--- src/rtl/comp_pkg.sv ---
// Shared definitions for the 16-bit magnitude comparator and its downstream monitors:
// relation encoding, default datapath width and flag decode helpers.
package comp_pkg;

    localparam int COMP_W = 16;

    typedef enum logic [1:0] {
        REL_UNK   = 2'd0,
        REL_LESS  = 2'd1,
        REL_EQ    = 2'd2,
        REL_GREAT = 2'd3
    } rel_t;

    // Number of sample classes that carry their own event counter (LESS, EQ, GREAT).
    localparam int REL_CLASSES = 3;

    typedef struct packed {
        logic great;
        logic less;
        logic equal;
    } flags_t;

    function automatic logic flags_legal(flags_t f);
        logic [1:0] ones;
        ones = 2'(f.great) + 2'(f.less) + 2'(f.equal);
        return (ones == 2'd1);
    endfunction

    function automatic rel_t flags_class(flags_t f);
        rel_t r;
        r = REL_UNK;
        if (f.great) begin
            r = REL_GREAT;
        end else if (f.less) begin
            r = REL_LESS;
        end else if (f.equal) begin
            r = REL_EQ;
        end
        return r;
    endfunction

    // Counter slot index 0/1/2 maps onto LESS/EQ/GREAT.
    function automatic rel_t class_of_index(int idx);
        logic [1:0] slot;
        slot = idx[1:0];
        return rel_t'(slot + 2'd1);
    endfunction

endpackage

--- src/rtl/comp_crossing_monitor_if.sv ---
// Bus between the comparator-side driver and the crossing monitor.
// cross_cnt exists only when COMP_MON_CROSS_CNT_EN is defined.
interface comp_crossing_monitor_if
    import comp_pkg::*;
#(
    parameter int CNT_W = COMP_W
);
    logic             in_valid;
    logic             great;
    logic             less;
    logic             equal;
    logic             clr;
    rel_t             state;
    logic             rise;
    logic             fall;
    logic             err;
    logic [CNT_W-1:0] great_cnt;
    logic [CNT_W-1:0] less_cnt;
    logic [CNT_W-1:0] equal_cnt;
`ifdef COMP_MON_CROSS_CNT_EN
    logic [CNT_W-1:0] cross_cnt;

    modport master (
        output in_valid, great, less, equal, clr,
        input  state, rise, fall, err, great_cnt, less_cnt, equal_cnt, cross_cnt
    );

    modport slave (
        input  in_valid, great, less, equal, clr,
        output state, rise, fall, err, great_cnt, less_cnt, equal_cnt, cross_cnt
    );
`else
    modport master (
        output in_valid, great, less, equal, clr,
        input  state, rise, fall, err, great_cnt, less_cnt, equal_cnt
    );

    modport slave (
        input  in_valid, great, less, equal, clr,
        output state, rise, fall, err, great_cnt, less_cnt, equal_cnt
    );
`endif
endinterface

--- src/rtl/sat_counter.sv ---
// Event counter that sticks at all-ones instead of wrapping; clr has priority over inc.
module sat_counter
    import comp_pkg::*;
#(
    parameter int CNT_W = COMP_W
) (
    input  logic             clk,
    input  logic             rst,
    input  logic             inc,
    input  logic             clr,
    output logic [CNT_W-1:0] cnt
);

    logic [CNT_W-1:0] cnt_reg;
    logic [CNT_W-1:0] cnt_next;
    logic             at_max;

    assign at_max = (cnt_reg == {CNT_W{1'b1}});

    always_comb begin
        cnt_next = cnt_reg;
        if (clr) begin
            cnt_next = '0;
        end else if (inc && !at_max) begin
            cnt_next = cnt_reg + 1'b1;
        end
    end

    always_ff @(posedge clk or posedge rst) begin
        if (rst) begin
            cnt_reg <= '0;
        end else begin
            cnt_reg <= cnt_next;
        end
    end

    assign cnt = cnt_reg;

endmodule

--- src/rtl/comp_crossing_monitor.sv ---
// Debounces comparator flags into a confirmed relation, pulses on LESS<->GREAT crossings
// and keeps saturating event counters. COMP_MON_CROSS_CNT_EN adds the crossing counter.
module comp_crossing_monitor
    import comp_pkg::*;
#(
    parameter int PERSIST = 3,
    parameter int CNT_W   = COMP_W
) (
    input  logic                  clk,
    input  logic                  rst,
    comp_crossing_monitor_if.slave mon
);

    localparam int               RUN_W       = 4;
    localparam logic [RUN_W-1:0] PERSIST_RUN = RUN_W'(PERSIST);

    flags_t           flags;
    logic             legal;
    rel_t             cls;
    logic             accept;

    rel_t             state_reg,     state_next;
    rel_t             cand_reg,      cand_next;
    rel_t             last_side_reg, last_side_next;
    logic [RUN_W-1:0] run_reg,       run_next;
    logic             rise_reg,      rise_next;
    logic             fall_reg,      fall_next;
    logic             err_reg,       err_next;
    logic             confirm;

    assign flags  = flags_t'({mon.great, mon.less, mon.equal});
    assign legal  = flags_legal(flags);
    assign cls    = flags_class(flags);
    assign accept = mon.in_valid && legal;

    // Streak tracking: an illegal sample breaks the streak, an idle cycle only holds it.
    always_comb begin
        cand_next = cand_reg;
        run_next  = run_reg;
        err_next  = 1'b0;
        if (mon.in_valid) begin
            if (!legal) begin
                err_next  = 1'b1;
                cand_next = REL_UNK;
                run_next  = '0;
            end else if (cls == cand_reg) begin
                if (run_reg < PERSIST_RUN) begin
                    run_next = run_reg + 1'b1;
                end
            end else begin
                cand_next = cls;
                run_next  = RUN_W'(1);
            end
        end
    end

    assign confirm = accept && (run_next == PERSIST_RUN) && (cand_next != state_reg);

    // last_side remembers the side we came from, so LESS->EQ->GREAT is still one rise.
    always_comb begin
        state_next     = state_reg;
        last_side_next = last_side_reg;
        rise_next      = 1'b0;
        fall_next      = 1'b0;
        if (confirm) begin
            state_next = cand_next;
            rise_next  = (cand_next == REL_GREAT) && (last_side_reg == REL_LESS);
            fall_next  = (cand_next == REL_LESS)  && (last_side_reg == REL_GREAT);
            if (cand_next != REL_EQ) begin
                last_side_next = cand_next;
            end
        end
    end

    always_ff @(posedge clk or posedge rst) begin
        if (rst) begin
            state_reg     <= REL_UNK;
            cand_reg      <= REL_UNK;
            last_side_reg <= REL_UNK;
            run_reg       <= '0;
            rise_reg      <= 1'b0;
            fall_reg      <= 1'b0;
            err_reg       <= 1'b0;
        end else begin
            state_reg     <= state_next;
            cand_reg      <= cand_next;
            last_side_reg <= last_side_next;
            run_reg       <= run_next;
            rise_reg      <= rise_next;
            fall_reg      <= fall_next;
            err_reg       <= err_next;
        end
    end

    assign mon.state = state_reg;
    assign mon.rise  = rise_reg;
    assign mon.fall  = fall_reg;
    assign mon.err   = err_reg;

    logic [REL_CLASSES-1:0] class_hit;
    logic [CNT_W-1:0]       class_cnt [REL_CLASSES];

    generate
        for (genvar gi = 0; gi < REL_CLASSES; gi++) begin : g_class
            assign class_hit[gi] = accept && (cls == class_of_index(gi));

            sat_counter #(
                .CNT_W(CNT_W)
            ) u_cnt (
                .clk (clk),
                .rst (rst),
                .inc (class_hit[gi]),
                .clr (mon.clr),
                .cnt (class_cnt[gi])
            );
        end
    endgenerate

    assign mon.less_cnt  = class_cnt[0];
    assign mon.equal_cnt = class_cnt[1];
    assign mon.great_cnt = class_cnt[2];

`ifdef COMP_MON_CROSS_CNT_EN
    // Counted on the pulse's own edge so cross_cnt and rise/fall move together.
    sat_counter #(
        .CNT_W(CNT_W)
    ) u_cross_cnt (
        .clk (clk),
        .rst (rst),
        .inc (rise_next | fall_next),
        .clr (mon.clr),
        .cnt (mon.cross_cnt)
    );
`endif

endmodule

--- src/flat_wrapper.sv ---
// flat-port wrapper written by rule: the top's interface ports become plain ports
module comp_crossing_monitor_flat import comp_pkg::*;
#(
    parameter int PERSIST = 3,
    parameter int CNT_W   = COMP_W
)
  (clk, rst, mon_in_valid, mon_great, mon_less, mon_equal, mon_clr, mon_state, mon_rise, mon_fall, mon_err, mon_great_cnt, mon_less_cnt, mon_equal_cnt);
  comp_crossing_monitor_if #(.CNT_W(CNT_W)) mon_i ();
  input  logic clk;
  input  logic rst;
  input wire logic [$bits(mon_i.in_valid)-1:0] mon_in_valid;
  input wire logic [$bits(mon_i.great)-1:0] mon_great;
  input wire logic [$bits(mon_i.less)-1:0] mon_less;
  input wire logic [$bits(mon_i.equal)-1:0] mon_equal;
  input wire logic [$bits(mon_i.clr)-1:0] mon_clr;
  output wire logic [$bits(mon_i.state)-1:0] mon_state;
  output wire logic [$bits(mon_i.rise)-1:0] mon_rise;
  output wire logic [$bits(mon_i.fall)-1:0] mon_fall;
  output wire logic [$bits(mon_i.err)-1:0] mon_err;
  output wire logic [$bits(mon_i.great_cnt)-1:0] mon_great_cnt;
  output wire logic [$bits(mon_i.less_cnt)-1:0] mon_less_cnt;
  output wire logic [$bits(mon_i.equal_cnt)-1:0] mon_equal_cnt;
  assign mon_i.in_valid = mon_in_valid;
  assign mon_i.great = mon_great;
  assign mon_i.less = mon_less;
  assign mon_i.equal = mon_equal;
  assign mon_i.clr = mon_clr;
  assign mon_state = mon_i.state;
  assign mon_rise = mon_i.rise;
  assign mon_fall = mon_i.fall;
  assign mon_err = mon_i.err;
  assign mon_great_cnt = mon_i.great_cnt;
  assign mon_less_cnt = mon_i.less_cnt;
  assign mon_equal_cnt = mon_i.equal_cnt;
  comp_crossing_monitor #(.PERSIST(PERSIST), .CNT_W(CNT_W)) u_core (.clk(clk), .rst(rst), .mon(mon_i));
endmodule
--- config.mk ---
export PLATFORM = ihp-sg13g2
export DESIGN_NAME = comp_crossing_monitor_flat
export DESIGN_NICKNAME = d
export VERILOG_FILES = /design/src/rtl/comp_pkg.sv /design/src/rtl/comp_crossing_monitor_if.sv /design/src/rtl/sat_counter.sv /design/src/rtl/comp_crossing_monitor.sv /design/src/flat_wrapper.sv
export SDC_FILE = /design/constraint.sdc
export NUM_CORES = 1
export LEC_CHECK = 0
export BUFFER_PORTS_ARGS = -buffer_cell sg13g2_buf_2
export CAP_MARGIN = 20
export CORE_ASPECT_RATIO = 1.75
export CORE_MARGIN = 25
export CORE_UTILIZATION = 56
export DETAILED_ROUTE_END_ITERATION = 10
export PLACE_DENSITY_LB_ADDON = 0.15
export REMOVE_ABC_BUFFERS = 1
export SLEW_MARGIN = 20
export SYNTH_ARGS = -nofsm -noshare
export SYNTH_HDL_FRONTEND = slang
export SYNTH_SLANG_ARGS = --single-unit
--- constraint.sdc ---
create_clock -name clk -period 1.75 [get_ports clk]
set_input_delay 0.2625 -clock clk [delete_from_list [all_inputs] [get_ports clk]]
set_output_delay 0.2625 -clock clk [all_outputs]
set_load 0.02 [all_outputs]
==> reports/metrics.cfg, run 1 <==
[status]
status = finished, violations left
violations = fanout limit

[sta]
setup_tns_ps = 0
drv_fanout = 1
rsz0062_at_grt = false
whs_ps = 112
timing.final.crit_share_pct = 82.0
maxSlewViolCount = 0
hold_violations = 0
setup_violations = 0
worst_slew_pin_slew_ps = 300
fmax_mhz = 697
worst_clock_skew_ps = 4.82
fin_crit_ps = 1430
slew_headroom_pct = 88.0

[cts]
cts_setup_buffers = 0
cts.sinks = 61
cts_max_path_buffers = 2
htree_levels = 4
ctsResizeCount = 0
clkSlewWorstSetupHoldPaths_ps = 30
ctsRootBufferMaster = buf_4
cts-buffers-inserted = 17
hold_buffers = 0
cts_tree = done
clock_latency_ps = 330

[critical_path]
max_stage_delay_ps = 300
arrival_ps = 1650
crit_type = register to register
path_depth = 7
critPathBufInv = 1
r2r_slack_ps = 320
rr_worst_depth = 7
cp-start-kind = register
crit_path_end = u_core.g_class[1].u_cnt.cnt[7]
timing.rr.end = u_core.g_class[1].u_cnt.cnt[7]
cp_top_family = simple AND/OR/NAND/NOR gates
cp-startpoint = u_core.g_class[1].u_cnt.cnt[0]
endpoint_kind = register
reg2reg_from = u_core.g_class[1].u_cnt.cnt[0]
crit_fanout = 8
crit_top_cell = nand3_1
crit_required_ps = 1960
slowest_stage = nor3_1
path_cells = nand3_1 -> nor3_1 -> a21oi_1 -> buf_1 -> nand3_1 -> xor2_1 -> nor2_1

[route]
dr_total_vias = 2506
drtIter0Drc = 150
drc = 0
wl_per_cell_um = 24.8
vias_per_cell = 6.01
antenna_left = 0
first_pass_iters = 4
drt-total-wl_mm = 10.4

[place]
place_area_mm2 = 0.00623
place_congestion = 0.514
port_buffers = 59
dp_hpwl_mm = 8.17
dp_cells = 397

[floorplanning]
pin_count = 60
design.die.area_mm2 = 0.0231
chipHeight_um = 183
core_area_mm2 = 0.00969
num_rows = 34
die_x_um = 126
start_util_pct = 58.7
tap_cells = 0

[grt]
grt_max_degree = 17
track_usage_pct = 6.47
antenna_found_initial = 0
grt_pass1_vias = 2460
grt_pass1_wl_mm = 16.4
overflow = 0

[cells_and_area]
fin_cells = 417
final_cell_mix = 61 x dfrbpq_1, 60 x buf_2, 57 x nor2_1
drive_above_1_share_pct = 20.6
design_area_mm2 = 0.00664
layout_commonest_cell = dfrbpq_1
nNetsFinal = 423
largest_register_ffs = 48
area_growth_pct = 16.8
n_antenna_cell = 0

[power]
power.leakage_nw = 224
total_power_w = 0.00319
vdd_drop_max_v = 0.00621
power_density_mw_per_mm2 = 480

[worst_hold_path]
hold_class = input port to register

[yosys]
synth_area_mm2 = 0.00568
synth-main-ff-cell = dfrbpq_1
synth_cell_types = 33
syn_area_per_cell_um2 = 17.3
synth_seq_area_share_pct = 52.6
synth_cells = 329
yosysWarningCount = 1
ys_ff_latch = 61

[flow_run]
maxCapViolations = 0

-- stage by stage --
| stage | util [%] | setup slack [ps] |
|---|---|---|
| detailed placement | 64.3 | 198 |
| CTS | 68.5 | 314 |
| finish | 68.5 | 316 |
| global route | 68.5 | 95.8 |
| global placement | 64.3 | 268 |
| floorplan | - | 209 |
-- layer usage --
metal	wire (um)	track usage (%)
Metal3	3840	8.48
Metal4	176	0
Metal2	6330	18.5
Metal5	0	0
-- synth_stat cells, types with 3 or more instances --
cell type  instances  share of area, %
dfrbpq_1          61                53
nor4_2             3               1.1
and2_1             4              0.64
or2_1              3              0.48
and3_1             4              0.89
nor2_1            57               7.3
nand2_1           25               3.2
and4_1             3              0.77
xnor2_1            9               2.3
inv_1             13               1.2
nand3_1           23               3.7
buf_1              7              0.89
nand4_1           12               2.3
or3_1              3              0.67
xor2_1            28               7.1
mux2_1             6               1.9
nand2b_1           4              0.64
nor2b_1            8               1.3
a21oi_1           13               2.1
o21ai_1            9               1.4
nor4_1             4              0.77
nor3_1            16               2.6
-- kinds of logic after synthesis --
logic type | after synthesis | share of synthesized area (%)
xor gates and xnor gates | 37 | 9.45
muxes | 6 | 1.92
DFF | 61 | 52.6
buffers and inverters | 23 | 3.51
AOI/OAI and AO/OA | 26 | 4.50
and+or+nand+nor | 176 | 28.1
-- report_power, final --
| group | switching [W] | total (W) | internal [W] |
|---|---|---|---|
| Clock | 0.000380 | 0.00107 | 0.000692 |
| Combinational | 0.0000927 | 0.000153 | 0.0000603 |
| Sequential | 0.0000276 | 0.00196 | 0.00193 |
-- worst reg2reg max path: cells and delay by family, from the launching register on --
family	cells	stage delay (ps)
compound gates	1	200
xor+xnor	1	120
simple gates	4	590
buf+inv	1	180
flops	1	240
-- cell type report --
class                      count  area, um^2
inverter                      13        70.8
fill                         477        3050
sequential                    61        2990
multi-input combinational    245        2500
clock inverter                 3        16.3
timing repair buffer          78         675
clock buffer                  17         392
-- how the worst min path moves through the flow --
stage | from | cells past startpoint | endpoint | slack, ps
floorplan | u_core.run_reg[3] | 1 | u_core.run_reg[3] | 260
CTS | mon_clr | 2 | u_core.g_class[1].u_cnt.cnt[2] | 110
global route | mon_clr | 2 | u_core.g_class[1].u_cnt.cnt[2] | 90
finish | mon_clr | 2 | u_core.g_class[1].u_cnt.cnt[5] | 110
global placement | u_core.run_reg[3] | 1 | u_core.run_reg[3] | 270
detailed placement | u_core.run_reg[2] | 1 | u_core.run_reg[2] | 270
Power figures use the tool's default switching activity.
==> inputs of run 2 (changes only) <==
--- a/config.mk
+++ b/config.mk
@@ -5,11 +5,12 @@
 export SDC_FILE = /design/constraint.sdc
 export NUM_CORES = 1
 export LEC_CHECK = 0
+export ABC_AREA = 1
 export BUFFER_PORTS_ARGS = -buffer_cell sg13g2_buf_2
 export CAP_MARGIN = 20
 export CORE_ASPECT_RATIO = 1.75
 export CORE_MARGIN = 25
-export CORE_UTILIZATION = 56
+export CORE_UTILIZATION = 57
 export DETAILED_ROUTE_END_ITERATION = 10
 export PLACE_DENSITY_LB_ADDON = 0.15
 export REMOVE_ABC_BUFFERS = 1
==> constraint.sdc (replaced) <==
create_clock -name clk -period 1.32 [get_ports clk]
set_input_delay 0.198 -clock clk [delete_from_list [all_inputs] [get_ports clk]]
set_output_delay 0.198 -clock clk [all_outputs]
set_load 0.02 [all_outputs]
==> reports/metrics.cfg, run 2 <==
[route]
dr_total_vias = 3986  ; +59%
first_pass_iters = 5  ; +1
wl_metal4_mm = 1.52  ; +760%
antenna_left = 0  ; unchanged
drtIter0Drc = 288  ; +92%
drt-total-wl_mm = 15.8  ; +53%
wl_metal3_mm = 5.46  ; +42%
wl_per_cell_um = 23.2  ; -6.4%
drc = 0  ; unchanged
top_layer = Metal5
metal2_length_mm = 8.84  ; +40%
vias_per_cell = 5.85  ; -2.6%

[sta]
drv_fanout = 1  ; unchanged
fmax_mhz = 607  ; -13%
worst_clock_skew_ps = 4.03  ; -0.790 ps
setup_slack_ps = -328  ; -644 ps
fin_crit_ps = 1650  ; +214 ps
whs_ps = 77.5  ; -34.3 ps
slew_headroom_pct = 90.7  ; +2.6 points
rsz0062_at_grt = true
maxSlewViolCount = 0  ; unchanged
worst_slew_pin_slew_ps = 234  ; -65.8 ps
setup_violations = 48  ; +48
hold_violations = 0  ; unchanged
timing.final.crit_share_pct = 125  ; +43 points

[grt]
antenna_found_initial = 0  ; unchanged
track_usage_pct = 9.42  ; +2.9 points
overflow = 0  ; unchanged
grt_max_degree = 17  ; unchanged
grt_pass1_vias = 3808  ; +55%
grt_pass1_wl_mm = 24.8  ; +52%

[cells_and_area]
nNetsFinal = 687  ; +62%
drive_above_1_share_pct = 27.3  ; +6.7 points
n_fill_cell = 375  ; -21%
fin_util_pct = 84.5  ; +16 points
final_cell_mix = 160 x buf_1, 81 x buf_2, 63 x nand3_1
fin_cells = 681  ; +63%
largest_register_ffs = 48  ; unchanged
area_growth_pct = 43.0
n_antenna_cell = 0  ; unchanged
layout_commonest_cell = buf_1
design_area_mm2 = 0.00864  ; +30%

[critical_path]
crit_type = register to register
endpoint_kind = register
cp-start-kind = register
crit_fanout = 5  ; -3
crit_required_ps = 1530  ; -430 ps
arrival_ps = 1860  ; +210 ps

[yosys]
synthTopCellsByCount = 87 x nand2_1, 63 x nand3_1, 61 x dfrbpq_1
synth_top_area_share_pct = 49.4  ; -3.1 points
ys_ff_latch = 61  ; unchanged
syn_area_per_cell_um2 = 14.2  ; -18%
synth_area_mm2 = 0.00604  ; +6.3%
ys_top_cells_by_area = dfrbpq_1 49%, nand2_1 10%, nand3_1 9.5%
synth_seq_area_share_pct = 49.4  ; -3.1 points
synth-main-ff-cell = dfrbpq_1
synth_top_area_cell = dfrbpq_1
synth_cells = 425  ; +29%
synth_cell_types = 25  ; -24%
yosysWarningCount = 1  ; unchanged
post-synth-top-count-cell = nand2_1

[floorplanning]
die_x_um = 128  ; +1.3%
start_util_pct = 59.1  ; +0.42 points
core_area_mm2 = 0.0102  ; +5.6%
tap_cells = 0  ; unchanged
chipHeight_um = 186  ; +1.6%
design.die.area_mm2 = 0.0238  ; +3.0%
num_rows = 35  ; +2.9%
pin_count = 60  ; unchanged

[status]
violations = fanout limit, setup timing
status = finished, violations left

[power]
power.leakage_nw = 166  ; -26%
vdd_drop_max_v = 0.00546  ; -12%
power_density_mw_per_mm2 = 504  ; +5.1%

[cts]
ctsRootBufferMaster = buf_4
clkSlewWorstSetupHoldPaths_ps = 30  ; about the same
hold_buffers = 0  ; unchanged
cts-buffers-inserted = 17  ; unchanged
cts.sinks = 61  ; unchanged
clock_latency_ps = 330  ; about the same
cts_tree = done
cts_max_path_buffers = 2  ; unchanged
htree_levels = 4  ; unchanged

[place]
dp_hpwl_mm = 10.1  ; +24%
dp_cells = 595  ; +50%
place_congestion = 0.508  ; -1.1%
place_area_mm2 = 0.00742  ; +19%
port_buffers = 59  ; unchanged

[worst_hold_path]
hold_class = input port to register

[flow_run]
maxCapViolations = 0  ; unchanged

## run 2: path summary, 6_finish.rpt
kind	startpoint	endpoint	slack (ps)	depth (start not counted)
worst max-delay path	u_core.g_class[2].u_cnt.cnt[0]	u_core.g_class[2].u_cnt.cnt[1]	-330	16
worst min-delay path	mon_clr	u_core.g_class[0].u_cnt.cnt[15]	80	2
worst max register to register	u_core.g_class[2].u_cnt.cnt[0]	u_core.g_class[2].u_cnt.cnt[1]	-330	16
worst min register to register	u_core.last_side_reg[0]	u_core.mon.rise	280	2
max in group asynchronous	rst	u_core.g_class[2].u_cnt.cnt[4]	750	4
min in group asynchronous	rst	u_core.g_class[1].u_cnt.cnt[3]	180	2
## run 2: worst max-delay path, stage by stage (launching register included)
cell,delay [ps]
dfrbpq_2,190
nand2_2,60
nor2b_2,60
nand2_2,70
nor2b_2,60
buf_2,90
nand2_2,50
nor2b_2,70
nand2_2,60
nor2b_2,70
nand3_1,110
nor3_2,110
nand3_1,130
nand2_2,90
buf_2,120
nand3_1,130
nand2_2,60
## run 2: through the flow
step / worst slack (ps) / total power, W / setup TNS, ps
final: -328 / 0.00436 / -10620
after global routing: -462 / 0.00450 / -16800
after CTS: -199 / 0.00435 / -7070
after detailed placement: -286 / 0.00287 / -9170
after global placement: -145 / 0.00287 / -5700
after floorplan: -680 / 0.00275 / -35810
## run 2: cells by family (layout without fill, tap and decap cells)
family | after synthesis | after routing | share of synthesized area, %
XOR/XNOR | 6 | 6 | 1.44
AND/OR/NAND/NOR | 264 | 264 | 37.6
flip-flops | 61 | 61 | 49.4
buffers and inverters | 61 | 317 | 6.39
AO/OA/AOI/OAI | 33 | 33 | 5.10
## run 2: where the power goes
| part | switching (W) | internal [W] |
|---|---|---|
| Sequential | 0.0000233 | 0.00257 |
| Combinational | 0.000184 | 0.000124 |
| Clock | 0.000541 | 0.000918 |
## run 2: final cells by class
class,instances,area [um^2],share of cell area [%]
clock buffer,17,392,4.54
clock inverter,3,16.3,0.189
inverter,48,272,3.15
multi-input combinational,303,2870,33.3
sequential,61,3000,34.7
timing repair buffer,249,2080,24.1
## run 2: timing repair
| item | 4_1_cts | 5_1_grt |
|---|---|---|
| pin swaps | 18 | 20 |
| endpoints found under the setup margin | 48 | 54 |
| setup buffers | 74 | 9 |
| gates resized for setup | 42 | 37 |
## run 2: layer usage
| layer | up-vias | GRT usage (%) |
|---|---|---|
| Metal5 | - | 0 |
| Metal4 | 2 | 0.927 |
| Metal3 | 244 | 11.2 |
| Metal2 | 1774 | 27.5 |
| Metal1 | 1966 | - |
==> inputs of run 3 (changes only) <==
--- a/config.mk
+++ b/config.mk
@@ -13,8 +13,8 @@
 export CORE_UTILIZATION = 57
 export DETAILED_ROUTE_END_ITERATION = 10
 export PLACE_DENSITY_LB_ADDON = 0.15
-export REMOVE_ABC_BUFFERS = 1
 export SLEW_MARGIN = 20
 export SYNTH_ARGS = -nofsm -noshare
 export SYNTH_HDL_FRONTEND = slang
 export SYNTH_SLANG_ARGS = --single-unit
+export TNS_END_PERCENT = 100
==> reports/metrics.cfg, run 3 (synthesis gave the netlist of run 2 again) <==
[cells_and_area]
largest_register_ffs = 48  ; unchanged
n_fill_cell = 387  ; +3.2%
area_growth_pct = 42.4
layout_commonest_cell = buf_1
fin_util_pct = 84.2  ; -0.35 points
drive_above_1_share_pct = 29.6  ; +2.3 points
nNetsFinal = 660  ; -3.9%
final_cell_mix = 142 x buf_1, 80 x buf_2, 63 x nand3_1
multi_input_area_mm2 = 0.00291  ; +1.3%
area.sequential_mm2 = 0.00300  ; unchanged
n_antenna_cell = 0  ; unchanged

[worst_hold_path]
hold_class = input port to async pin

[status]
status = finished, violations left
violations = fanout limit, setup timing

[sta]
whs_ps = 149  ; +71.3 ps
fmax_mhz = 621  ; +2.3%
worst_clock_skew_ps = 7.54  ; +3.51 ps
worst_slew_pin_slew_ps = 221  ; -13.6 ps
fin_crit_ps = 1610  ; -37.7 ps
slew_headroom_pct = 91.2  ; +0.54 points
hold_violations = 0  ; unchanged
rsz0062_at_grt = true
setup_violations = 47  ; -2.1%
maxSlewViolCount = 0  ; unchanged
timing.final.crit_share_pct = 122  ; -2.9 points
drv_fanout = 1  ; unchanged
setup_slack_ps = -291  ; +37.7 ps
setup_tns_ps = -9310  ; +1320 ps

[critical_path]
cp-start-kind = register
crit_top_cell = nor3_2
crit_required_ps = 1530  ; about the same
path_cells = nand2_2 -> nor3_2 -> nand4_1 -> nor3_2 -> nand4_1 -> buf_2 -> nor3_2 -> nand3_1 -> nand2_2 -> buf_8 -> nand3_1 -> nand2_1
max_stage_delay_ps = 190  ; about the same
crit_type = register to register
cp-startpoint = u_core.g_class[1].u_cnt.cnt[0]
crit_fanout = 5  ; unchanged
reg2reg_from = u_core.g_class[1].u_cnt.cnt[0]
endpoint_kind = register
arrival_ps = 1820  ; -40 ps
slowest_stage = dfrbpq_1

[floorplanning]
num_rows = 35  ; unchanged
die_x_um = 128  ; unchanged
core_area_mm2 = 0.0102  ; unchanged
design.die.area_mm2 = 0.0238  ; unchanged
pin_count = 60  ; unchanged
chipHeight_um = 186  ; unchanged
tap_cells = 0  ; unchanged
start_util_pct = 59.1  ; unchanged

[grt]
track_usage_pct = 8.60  ; -0.81 points
antenna_found_initial = 0  ; unchanged
grt_max_degree = 17  ; unchanged
grt_pass1_vias = 3566  ; -6.4%
grt_pass1_wl_mm = 22.8  ; -8.2%
overflow = 0  ; unchanged

[route]
wl_metal3_mm = 5.31  ; -2.7%
dr_total_vias = 3771  ; -5.4%
drtIter0Drc = 257  ; -11%
drc = 0  ; unchanged
wl_per_cell_um = 22.3  ; -3.9%
first_pass_iters = 4  ; -1
antenna_left = 0  ; unchanged
wl_metal4_mm = 1.07  ; -30%
vias_per_cell = 5.66  ; -3.3%
drt-total-wl_mm = 14.9  ; -6.0%
metal2_length_mm = 8.50  ; -3.8%

[power]
power_density_mw_per_mm2 = 520  ; +3.2%
switchingPower_w = 0.000776  ; +3.6%
vdd_drop_max_v = 0.0116  ; +110%
total_power_w = 0.00448  ; +2.7%
swShare_pct = 17.3  ; +0.15 points
p_int_w = 0.00370  ; +2.6%
power.leakage_nw = 166  ; about the same
clkPwrFrac_pct = 35.7  ; +2.2 points
comb_power_share_pct = 6.4  ; -0.7 points
pwr-share-seq_pct = 57.8  ; -1.6 points

[cts]
ctsRootBufferMaster = buf_4
cts-buffers-inserted = 17  ; unchanged
clkSlewWorstSetupHoldPaths_ps = 30  ; about the same
clock_latency_ps = 330  ; about the same
htree_levels = 4  ; unchanged
cts_tree = done
cts_max_path_buffers = 2  ; unchanged
cts.sinks = 61  ; unchanged

[place]
place_congestion = 0.507  ; -0.30%
dp_hpwl_mm = 9.98  ; -1.6%
port_buffers = 59  ; unchanged
place_ws_ps = -173  ; +114 ps

[yosys]
syn-num-nets = 432

[flow_run]
maxCapViolations = 0  ; unchanged

==> run 3: cell count changes in the layout (fill, tap and decap cells not counted), moves of 2 or more <==
cell,previous run,this run
buf_1,160,142
nor2_1,34,29
nor2_2,4,9
buf_4,1,4
nand2_1,53,55
nand2_2,43,41
nor3_1,15,13
nor3_2,11,13
==> run 3: cell type report <==
class,instances,area share [%]
inverters,48,3.16
clock inverters,3,0.190
flip-flops and latches,61,34.9
multi-input cells,303,33.8
repair buffers,222,22.4
clock buffers,29,5.57
==> run 3: metal layers <==
metal | up-vias | share of wire (%) | global-route usage [%]
Metal5 | - | 0 | 0
Metal4 | 0 | 7.2 | 0.316
Metal3 | 192 | 36 | 10.7
Metal2 | 1652 | 57 | 25.1
Metal1 | 1927 | - | -
==> run 3: worst paths after layout <==
path	to	slack, ps	cells past startpoint
worst min register to register	u_core.g_class[0].u_cnt.cnt[15]	300	2
worst min-delay path	u_core.g_class[1].u_cnt.cnt[15]	150	2
worst max register to register	u_core.g_class[1].u_cnt.cnt[13]	-290	12
min in group clk	u_core.mon.err	180	4
max in group asynchronous	u_core.g_class[0].u_cnt.cnt[4]	800	4
worst max-delay path	u_core.g_class[1].u_cnt.cnt[13]	-290	12
==> run 3: timing repair <==
item | in CTS | in global routing
setup buffers | 38 | 16
resized for setup | 18 | 55
hold buffers | 0 | 0
pin swaps | 14 | 24
endpoints found under the setup margin | 46 | 53
==> run 3: stage by stage <==
stage | instances | instance area (um^2)
after floorplan | 425 | 6130
after global placement | 585 | 7440
after detailed placement | 585 | 7440
after CTS | 655 | 8300
after global routing | 666 | 8600
final | 666 | 8600
==> run 3: power groups by stage <==
stage / Clock (W) / Sequential, W / Combinational (W)
floorplan: 0 / 0.00263 / 0.000132
global placement: 0 / 0.00261 / 0.000256
detailed placement: 0 / 0.00261 / 0.000262
CTS: 0.00161 / 0.00259 / 0.000270
global route: 0.00170 / 0.00259 / 0.000319
finish: 0.00160 / 0.00259 / 0.000288
==> run 3: worst max-delay path, delay by kind of cell (launching register included) <==
family	cells	cell delay [ps]
AND/OR/NAND/NOR	10	1060
flip-flops	1	190
buffers and inverters	2	230
